**src/rtl/ripple_carry.sv**
```systemverilog
// ripple_carry: registered WIDTH-bit adder built from a chain of one-bit
// full adders, with a one-cycle latency and a valid flag.
// The output register holds its value when no new operands arrive.
// Optional feature: define RIPPLE_CARRY_OVERFLOW_EN to add Overflow_o, the
// registered two's-complement signed overflow (c[WIDTH] ^ c[WIDTH-1]).
module ripple_carry #(
    parameter int WIDTH = 32
) (
    input  logic             Clk_i,
    input  logic             Reset_n_i,
    input  logic [WIDTH-1:0] Number1_i,
    input  logic [WIDTH-1:0] Number2_i,
    input  logic             Carry_i,
    input  logic             Valid_i,
    output logic [WIDTH-1:0] Result_o,
    output logic             Carry_o,
    output logic             Valid_o
`ifdef RIPPLE_CARRY_OVERFLOW_EN
    ,
    output logic             Overflow_o
`endif
);

    // One-bit full adder, returned as {cout, s}.
    function automatic logic [1:0] full_add(input logic a, input logic b, input logic c);
        logic s;
        logic cout;
        s        = a ^ b ^ c;
        cout     = (a & b) | (c & (a ^ b));
        full_add = {cout, s};
    endfunction

    logic [WIDTH-1:0] sum;
    logic             carry_out;     // c[WIDTH]
    logic             carry_msb_in;  // c[WIDTH-1], carry into the MSB stage

    logic [WIDTH-1:0] result_d, result_q;
    logic             carry_d,  carry_q;
    logic             valid_d,  valid_q;
`ifdef RIPPLE_CARRY_OVERFLOW_EN
    logic             overflow_d, overflow_q;
`endif

    // Ripple the carry through WIDTH full-adder stages, LSB to MSB.
    always_comb begin : ripple_chain
        logic       carry;
        logic [1:0] fa;
        // NOTE: every variable written here gets a value before any branch or loop,
        // so no path leaves it unassigned and no latch is inferred.
        carry        = Carry_i;
        fa           = 2'b00;
        sum          = '0;
        carry_msb_in = Carry_i;
        for (int i = 0; i < WIDTH; i++) begin
            // NOTE: blocking assignments are intended here: each stage must see the
            // carry produced by the stage below it within the same evaluation.
            carry_msb_in = carry;
            fa           = full_add(Number1_i[i], Number2_i[i], carry);
            sum[i]       = fa[0];
            carry        = fa[1];
        end
        carry_out = carry;
    end

    // Load a new sum on valid operands, otherwise hold the previous result.
    always_comb begin : next_state
        result_d = result_q;
        carry_d  = carry_q;
        valid_d  = Valid_i;
`ifdef RIPPLE_CARRY_OVERFLOW_EN
        overflow_d = overflow_q;
`endif
        if (Valid_i) begin
            result_d = sum;
            carry_d  = carry_out;
`ifdef RIPPLE_CARRY_OVERFLOW_EN
            overflow_d = carry_out ^ carry_msb_in;
`endif
        end
    end

    // Output register with synchronous active-low reset taking priority over Valid_i.
    always_ff @(posedge Clk_i) begin : output_reg
        if (!Reset_n_i) begin
            // NOTE: non-blocking assignments for all state so every register
            // samples pre-edge values regardless of statement order.
            result_q <= '0;
            carry_q  <= 1'b0;
            valid_q  <= 1'b0;
`ifdef RIPPLE_CARRY_OVERFLOW_EN
            overflow_q <= 1'b0;
`endif
        end else begin
            result_q <= result_d;
            carry_q  <= carry_d;
            valid_q  <= valid_d;
`ifdef RIPPLE_CARRY_OVERFLOW_EN
            overflow_q <= overflow_d;
`endif
        end
    end

    assign Result_o = result_q;
    assign Carry_o  = carry_q;
    assign Valid_o  = valid_q;
`ifdef RIPPLE_CARRY_OVERFLOW_EN
    assign Overflow_o = overflow_q;
`endif

endmodule

```
**config.mk**
```make
export PLATFORM = asap7
export DESIGN_NAME = ripple_carry
export DESIGN_NICKNAME = d
export VERILOG_FILES = /design/src/rtl/ripple_carry.sv
export SDC_FILE = /design/constraint.sdc
export NUM_CORES = 1
export LEC_CHECK = 0
export ABC_AREA = 1
export BUFFER_PORTS_ARGS = -buffer_cell BUFx2_ASAP7_75t_R
export CORE_UTILIZATION = 35
export CORNER = WC
export CTS_BUF_LIST = BUFx4_ASAP7_75t_R BUFx8_ASAP7_75t_R
export DETAILED_ROUTE_END_ITERATION = 8
export PLACE_DENSITY_LB_ADDON = 0.3
export SLEW_MARGIN = 20
export SYNTH_ARGS = -nofsm -noshare
export SYNTH_HDL_FRONTEND = slang
export SYNTH_SLANG_ARGS = --single-unit
```
**constraint.sdc**
```tcl
# times in ps, capacitances in fF
create_clock -name Clk_i -period 2450 [get_ports Clk_i]
set_clock_uncertainty 5 [all_clocks]
set_input_delay 122.5 -clock Clk_i [delete_from_list [all_inputs] [get_ports Clk_i]]
set_output_delay 122.5 -clock Clk_i [all_outputs]
set_load 1 [all_outputs]
```
==> reports/metrics.cfg, run 1 <==
[logic_synthesis]
yosysTopAreaCellShare_pct = 30.13
synthCells = 242
synth_common_cells = 65 x INVx1, 34 x AND2x2, 34 x DFFHQNx1, 33 x OAI21x1, 32 x FAx1
synth_cell_types = 11
synth_top_cell_by_area = DFFHQNx1
ys_ff_latch = 34
ys.flop_type = DFFHQNx1
postSynthAreaPerCell_sq_um = 0.1360
synthTopCellsByArea = DFFHQNx1 30%, FAx1 20%, NOR2x2 13%, OAI21x1 12%, AND2x2 9.0%
yosysMostFrequentCell = INVx1
syn-cell-area_sq_um = 32.91
async_reset_ff_share_pct = 0
yosys_warnings = 1
synth_seq_area_share_pct = 30.13
syn_nets = 342

[setup_path]
critical_path_class = input port to flop
crit_path_end_kind = flop
rr_worst_depth = 3
startpoint_type = input port
cp_data_required_time_ps = 2500
crit_start = Number2_i[0]
cp_max_fo = 1
crit_path_max_incr_delay_ps = 58
worstReg2RegEnd = Result_o[28]
rr_startpoint = Result_o[28]
r2r_slack_ps = 2281
cp_data_arrival_time_ps = 2155
cp_slowest_cell = FAx1
critical_path.most_common_cell = FAx1

[timing]
setup_viol = 0
holdWs_ps = 95.81
period_minus_slack_ps = 2105
max_freq_mhz = 475.0
rsz0062_at_grt = no
setup_tns_ps = 0
min_period_over_period_pct = 85.93
fin_ws_ps = 344.7
hold_viol = 0
finalMaxSlewViolations = 0
relSlewSlack_pct = 26.60
worst_pin_slew_ps = 234.9

[detailed_routing]
antenna_left = 0
routed_wl_um = 536
vias = 2043
drc = 0
routedWlPerCell_um = 1.311
dr.pass1.iters = 2
vias_per_cell = 4.995
drt-initial-drc-count = 40

[floorplanning]
die_area_sq_um = 136.8
rows = 35
die-width_um = 11.70
num_io_pins = 102
initial_utilization_pct = 36.03
fp.coreArea_sq_um = 91.34
die_height_um = 11.70

[cts]
clockRootBuffer = BUFx4
cts_tree = built
clkTransAtPathRegs_ps = 30
cts.repair.resized = 0
cts_setup_buffers = 0
numCtsBuffers = 5
htree_num_levels = 2
cts.path.max_buffers = 2
clock_latency_ps = 76
clock_sinks = 34
cts_hold_buf = 0

[placement]
pre_cts_ws_ps = 229.1
hpwl_um = 467.1
placed_cell_area_sq_um = 40.20
gp_congestion = 0.5262
port_buffers = 101

[worst_hold_path]
hold_depth = 3
hold_path.class = flop to flop
min_from = Result_o[26]
hold_end = Result_o[26]

[finish]
nNetsFinal = 440
finish.instance_area_sq_um = 40.88
area_delta_synth_final_pct = 24.24
diodes = 0
drive_above_1_share_pct = 50.44
fill_cells = 481

[global_routing]
grt_max_degree = 35
grt_pass1_vias = 2344
grt-ovfl-total = 0
gr-usage-all-layers_pct = 5.405
grt_pass1_wl_um = 972

[power]
ir_drop_mv = 0.2375
p_leak_uw = 0.4146
cellPowerDensity_nw_per_um2 = 906.2

[job]
maxCapViolCount = 0

[outcome]
status = finished, final reports clean

==> layout make-up <==
cell class,instances,area (sq um),area share [%]
multi-input cells,132,17.93,43.87
flip-flops and latches,34,9.914,24.25
repair buffers,102,7.465,18.26
inverters,65,2.843,6.954
well taps,70,2.041,4.993
clock buffers,6,0.6853,1.676
==> worst max path at each step <==
stage,end,depth (start not counted),slack (ps)
2_1_floorplan,Result_o[31],65,388
3_3_place_gp,Result_o[31],66,260
3_5_place_dp,Result_o[31],66,229
4_1_cts,Result_o[31],66,310
5_1_grt,Result_o[31],66,207
6_report,Result_o[31],66,345
==> metrics by stage <==
| step | cells | power, uW | utilization (%) |
|---|---|---|---|
| CTS | 409 | 37.75 | 44.76 |
| floorplan | 242 | 26.21 | - |
| detailed placement | 403 | 29.83 | 44.01 |
| global placement | 403 | 29.71 | 44.01 |
| global route | 409 | 38.80 | 44.76 |
| finish | 409 | 37.05 | 44.76 |
==> per-layer routing <==
metal / routed length (um) / part of all wire [%] / vias to the layer above / GRT usage, %
M7: 0 / 0 / - / 0
M6: 0 / 0 / 0 / 0
M5: 52 / 9.7 / 0 / 2.891
M4: 74 / 14 / 57 / 3.410
M3: 239 / 45 / 123 / 10.33
M2: 170 / 32 / 1051 / 10.13
M1: - / - / 812 / -
==> cell usage in the layout, fill, tap and decap left out <==
cell	n
BUFx3	2
INVx1	65
BUFx4	5
FAx1	32
OAI21x1	33
BUFx8	1
DFFHQNx1	34
NOR2x1	4
BUFx2	100
NOR2x2	29
AND2x2	34
==> power breakdown <==
group          internal (uW)  total [uW]  leakage, uW  switching (uW)
Combinational           6.82        14.2        0.306            7.09
Clock                   3.95        7.89       0.0116            3.93
Sequential              14.5        14.9       0.0971           0.316
==> critical path, delay by kind of cell <==
family / cells / cell delay (ps)
buffers and inverters: 32 / 862
adder cells (fa/ha/maj): 32 / 1111
AND/OR/NAND/NOR: 2 / 55
==> logic make-up after synthesis <==
family                     synth area share [%]
AOI/OAI and AO/OA                         11.70
and+or+nand+nor                           22.95
buffers and inverters                     15.37
adders and majority gates                 19.85
DFF                                       30.13
==> registers in the layout, indices dropped and copies added (netlist names) <==
register  flops
Valid_o       1
Result_o     32
Carry_o       1
Note: power is estimated with default switching activity, not from simulation.
==> run 2, diff against run 1 <==
Settings changed: CORE_UTILIZATION 35 to 31.
==> run 2 against run 1 <==
  * Final cell count up 2.2%
  * Wire length is 2.6% higher
  * First-iteration DRC count decreased by 68%
  * Hold slack got worse by 8.9 ps
  * Sequential power barely moved
  * Power grew 0.77%
  * Clock power up 0.8%
  * Highest routed layer unchanged
==> reports/metrics.cfg, run 2 (synthesis gave the netlist of run 1 again) <==
[cts]
clock_sinks = 34  ; unchanged
clock_latency_ps = 77  ; about the same
cts.path.max_buffers = 2  ; unchanged
clockRootBuffer = BUFx4
cts_hold_buf = 0  ; unchanged
htree_num_levels = 2  ; unchanged
cts_setup_buffers = 0  ; unchanged
numCtsBuffers = 5  ; unchanged
clkTransAtPathRegs_ps = 30  ; about the same
cts_tree = built
cts.repair.resized = 0  ; unchanged

[setup_path]
crit_path_end_kind = flop
cp_data_required_time_ps = 2503  ; +3 ps
cp_slowest_cell = FAx1
cp_top_family = adder cells
crit_path_max_incr_delay_ps = 58  ; about the same
cp_data_arrival_time_ps = 2147  ; -8 ps
path_buf_inv = 32  ; unchanged
rr_startpoint = Result_o[29]
startpoint_type = input port
crit_start = Number2_i[0]
cp_max_fo = 1  ; unchanged
critical_path.most_common_cell = FAx1
critical_path_class = input port to flop

[placement]
gp_congestion = 0.5374  ; +2.1%
dp_cells = 407  ; +0.99%
port_buffers = 101  ; unchanged
hpwl_um = 466.6  ; -0.11%

[detailed_routing]
drc = 0  ; unchanged
routedWlPerCell_um = 1.316  ; +0.40%
drt-initial-drc-count = 13  ; -68%
vias = 2015  ; -1.4%
vias_per_cell = 4.821  ; -3.5%
dr.pass1.iters = 2  ; unchanged
antenna_left = 0  ; unchanged
routed_wl_um = 550  ; +2.6%

[outcome]
status = finished, final reports clean

[timing]
setup_tns_ps = 0  ; unchanged
hold_viol = 0  ; unchanged
rsz0062_at_grt = no
max_freq_mhz = 477.5  ; +0.54%
relSlewSlack_pct = 50.29  ; +24 points
worst_pin_slew_ps = 159.1  ; -75.79 ps
finalMaxSlewViolations = 0  ; unchanged
setup_viol = 0  ; unchanged
min_period_over_period_pct = 85.47  ; -0.46 points
period_minus_slack_ps = 2094  ; -11.22 ps

[finish]
area_delta_synth_final_pct = 27.51
nNetsFinal = 444  ; +0.91%
final_cell_mix = 100 x BUFx2, 65 x INVx1, 34 x DFFHQNx1, 34 x AND2x2, 33 x OAI21x1
drive_above_1_share_pct = 51.16  ; +0.72 points
diodes = 0  ; unchanged
stdcell_count = 418  ; +2.2%
final_common_cell = BUFx2
largest_register_ffs = 32  ; unchanged

[global_routing]
gr-usage-all-layers_pct = 4.848  ; -0.56 points
grt_max_degree = 35  ; unchanged
grt_pass1_wl_um = 945  ; -2.8%
grt_pass1_vias = 2299  ; -1.9%
grt-ovfl-total = 0  ; unchanged

[floorplanning]
die_height_um = 12.30  ; +5.2%
die-width_um = 12.30  ; +5.2%
die_area_sq_um = 151.3  ; +11%
num_io_pins = 102  ; unchanged
fp.coreArea_sq_um = 102.5  ; +12%
initial_utilization_pct = 32.11  ; -3.9 points
rows = 37  ; +5.7%

[power]
clockPowerShare_pct = 21.3  ; about the same
cellPowerDensity_nw_per_um2 = 889.7  ; -1.8%
sequentialPowerShare_pct = 40.0  ; -0.3 points
switchingPower_uw = 11.39  ; +0.52%
p_leak_uw = 0.4344  ; +4.8%
netSwitchingFraction_pct = 30.51  ; -0.076 points
comb_power_share_pct = 38.7  ; +0.3 points
p_int_uw = 25.51  ; +0.82%
ir_drop_mv = 0.2396  ; +0.87%

[job]
maxCapViolCount = 0  ; unchanged

[worst_hold_path]
min_from = Reset_n_i
hold_path.class = input port to flop

-- run 2: cell types whose count changed in the layout (fill, tap and decap cells not counted), sizes merged --
cell / previous run / this run
BUF: 108 / 113
-- run 2: power by group through the flow --
stage	clock, uW	sequential, uW	combinational, uW
2_1_floorplan	0	15.4	10.8
3_3_place_gp	0	15.4	14.4
3_5_place_dp	0	15.4	14.4
4_1_cts	8.37	14.9	14.5
5_1_grt	8.70	15.0	15.4
6_report	7.95	14.9	14.4
-- run 2: worst paths after layout --
path                        to  cells after the start  slack (ps)
setup / recovery  Result_o[31]                     66         356
hold reg to reg   Result_o[27]                      3          92
setup reg to reg  Result_o[29]                      3        2284
hold / removal    Result_o[28]                      3          87
-- run 2: final cells by class --
| type | count | area, sq um |
|---|---|---|
| Multi-Input combinational cell | 132 | 17.93 |
| Inverter | 65 | 2.843 |
| Timing Repair Buffer | 106 | 8.398 |
| Tap cell | 74 | 2.158 |
| Sequential cell | 34 | 9.914 |
| Clock buffer | 7 | 0.7144 |
| Fill cell | 549 | 60.54 |
-- run 2: per-layer routing --
metal  wire (um)  global-route usage (%)
M2           188                   9.106
M3           242                   9.191
M4            63                   2.712
M5            55                   2.996
M6             0                       0
M7             0                       0
-- run 2: through the flow --
stage | hold WS (ps) | power [uW] | area (sq um) | utilization (%) | setup slack [ps]
2_1_floorplan | 94.15 | 26.21 | 32.91 | - | 387.6
3_3_place_gp | 95.27 | 29.76 | 40.31 | 39.33 | 253.2
3_5_place_dp | 96.13 | 29.85 | 40.31 | 39.33 | 230.5
4_1_cts | 96.56 | 37.81 | 41.03 | 40.03 | 310.8
5_1_grt | 84.85 | 39.03 | 41.96 | 40.94 | 210.6
6_report | 86.89 | 37.33 | 41.96 | 40.94 | 355.9
-- run 2: worst min-delay path, stage by stage --
cell and delay (ps):
BUFx3 37, OAI21x1 19, NOR2x2 13
==> run 3, diff against run 2 <==
Settings changed: BUFFER_PORTS_ARGS -buffer_cell BUFx2_ASAP7_75t_R to -buffer_cell BUFx4_ASAP7_75t_R, CTS_CLUSTER_DIAMETER set to 50, RECOVER_POWER set to 100.
==> run 3 against run 2 <==
  * The run now ends with slew limit unresolved
  * Setup slack lost 5.4 ps
  * Sequential power hardly changed
  * Maximum frequency down 0.26%
  * Count of clock-buffer cells in the layout stayed put
  * Largest cell class unchanged
  * Critical path type unchanged
==> reports/metrics.cfg, run 3 (synthesis gave the netlist of run 1 again) <==
[timing]
period_minus_slack_ps = 2100  ; +5.431 ps
holdWs_ps = 94.84  ; +7.949 ps
setup_tns_ps = 0  ; unchanged
relSlewSlack_pct = -41.16  ; -91 points
rsz0062_at_grt = no
finalMaxSlewViolations = 68  ; +68
setup_viol = 0  ; unchanged
min_period_over_period_pct = 85.70  ; +0.22 points
worst_pin_slew_ps = 451.7  ; +292.6 ps
hold_viol = 0  ; unchanged
max_freq_mhz = 476.3  ; -0.26%

[finish]
largest_register_ffs = 32  ; unchanged
drive_above_1_share_pct = 50.44  ; -0.72 points
diodes = 0  ; unchanged
fin_util_pct = 42.77  ; +1.8 points
stdcell_count = 413  ; -1.2%
final_cell_mix = 107 x BUFx4, 65 x INVx1, 34 x DFFHQNx1, 34 x AND2x2, 33 x OAI21x1
fill_cells = 530  ; -3.5%
area_delta_synth_final_pct = 33.23
nNetsFinal = 439  ; -1.1%
final_common_cell = BUFx4
finish.instance_area_sq_um = 43.84  ; +4.5%

[placement]
dp_cells = 406  ; -0.25%
port_buffers = 101  ; unchanged
hpwl_um = 446.8  ; -4.2%
gp_congestion = 0.5227  ; -2.7%
placed_cell_area_sq_um = 43.16  ; +7.1%

[setup_path]
cp_data_required_time_ps = 2499  ; -4 ps
cp_data_arrival_time_ps = 2149  ; +2 ps
critical_path.most_common_cell = FAx1
crit_path_max_incr_delay_ps = 59  ; about the same
cp_slowest_cell = FAx1
critical_path_class = input port to flop
startpoint_type = input port
crit_path_end_kind = flop
rr_worst_depth = 3  ; unchanged
cp_max_fo = 1  ; unchanged

[power]
comb_power_share_pct = 40.9  ; +2.2 points
p_int_uw = 26.98  ; +5.8%
ir_drop_mv = 0.2715  ; +13%
cellPowerDensity_nw_per_um2 = 885.2  ; -0.51%
netSwitchingFraction_pct = 29.19  ; -1.3 points
sequentialPowerShare_pct = 38.5  ; -1.5 points
p_leak_uw = 0.4997  ; +15%
clockPowerShare_pct = 20.6  ; -0.7 points
switchingPower_uw = 11.33  ; -0.57%

[detailed_routing]
wl_m4_um = 62  ; -1.6%
wl_m3_um = 231  ; -4.5%
routed_wl_um = 526  ; -4.4%
drc = 0  ; unchanged
vias = 2017  ; +0.099%
vias_per_cell = 4.884  ; +1.3%
routedWlPerCell_um = 1.274  ; -3.2%
drt-initial-drc-count = 41  ; +28
wl_m2_um = 186  ; -1.1%
highest_layer = M5
dr.pass1.iters = 3  ; +1
antenna_left = 0  ; unchanged

[job]
maxCapViolCount = 0  ; unchanged

[global_routing]
grt-ovfl-total = 0  ; unchanged
grt_pass1_wl_um = 971  ; +2.8%
grt_pass1_vias = 2335  ; +1.6%
grt_max_degree = 68  ; +94%
gr-usage-all-layers_pct = 4.888  ; +0.040 points

[worst_hold_path]
hold_path.class = flop to flop
hold_depth = 3  ; unchanged

[floorplanning]
fp.coreArea_sq_um = 102.5  ; unchanged
num_io_pins = 102  ; unchanged
die_height_um = 12.30  ; unchanged
initial_utilization_pct = 32.11  ; unchanged
rows = 37  ; unchanged
die-width_um = 12.30  ; unchanged
die_area_sq_um = 151.3  ; unchanged

[cts]
cts_hold_buf = 0  ; unchanged
numCtsBuffers = 5  ; unchanged
clock_latency_ps = 76  ; about the same
clkTransAtPathRegs_ps = 30  ; about the same
cts_setup_buffers = 0  ; unchanged
clockRootBuffer = BUFx4
clock_sinks = 34  ; unchanged
cts.path.max_buffers = 2  ; unchanged
cts_tree = built
htree_num_levels = 2  ; unchanged
cts.repair.resized = 0  ; unchanged

[outcome]
status = finished, violations left
failed_checks = slew limit

run 3: cell count changes in the layout (fill, tap and decap cells not counted), sizes merged:
cell	change
BUF	-5
run 3: power groups by stage:
| stage | registers, uW | logic, uW | clock network, uW |
|---|---|---|---|
| after floorplan | 15.4 | 10.8 | 0 |
| after global placement | 15.4 | 16.0 | 0 |
| final | 14.9 | 15.9 | 7.99 |
| after detailed placement | 15.4 | 16.0 | 0 |
| after global routing | 15.0 | 16.9 | 8.88 |
| after CTS | 14.9 | 16.1 | 8.36 |
run 3: through the flow:
step | setup WS, ps | power (uW)
global route | 199.3 | 40.72
global placement | 245.6 | 31.36
floorplan | 387.6 | 26.21
finish | 350.4 | 38.81
CTS | 313.4 | 39.36
detailed placement | 233.7 | 31.41
run 3: path summary, 6_finish.rpt:
kind,slack (ps),end,startpoint
setup / recovery,350,Result_o[31],Number2_i[0]
hold / removal,95,Carry_o,Carry_o
setup reg to reg,2281,Result_o[1],Result_o[1]
hold reg to reg,95,Carry_o,Carry_o
run 3: metal layers:
| metal | vias up | global-route usage (%) |
|---|---|---|
| M4 | 55 | 2.925 |
| M1 | 811 | - |
| M5 | 0 | 2.501 |
| M3 | 121 | 9.170 |
| M7 | - | 0 |
| M2 | 1030 | 9.590 |
| M6 | 0 | 0 |
run 3: area by class of cell:
class | count | area (sq um) | share of cell area, %
Multi-Input combinational cell | 132 | 17.93 | 40.90
Timing Repair Buffer | 101 | 10.28 | 23.45
Sequential cell | 34 | 9.914 | 22.61
Inverter | 65 | 2.843 | 6.485
Tap cell | 74 | 2.158 | 4.922
Clock buffer | 7 | 0.7144 | 1.630
run 3: worst max-delay path, delay by kind of cell:
kind                     cells  cell delay [ps]
adder cells (fa/ha/maj)     32             1100
buffers and inverters       32              866
AND/OR/NAND/NOR              2               56
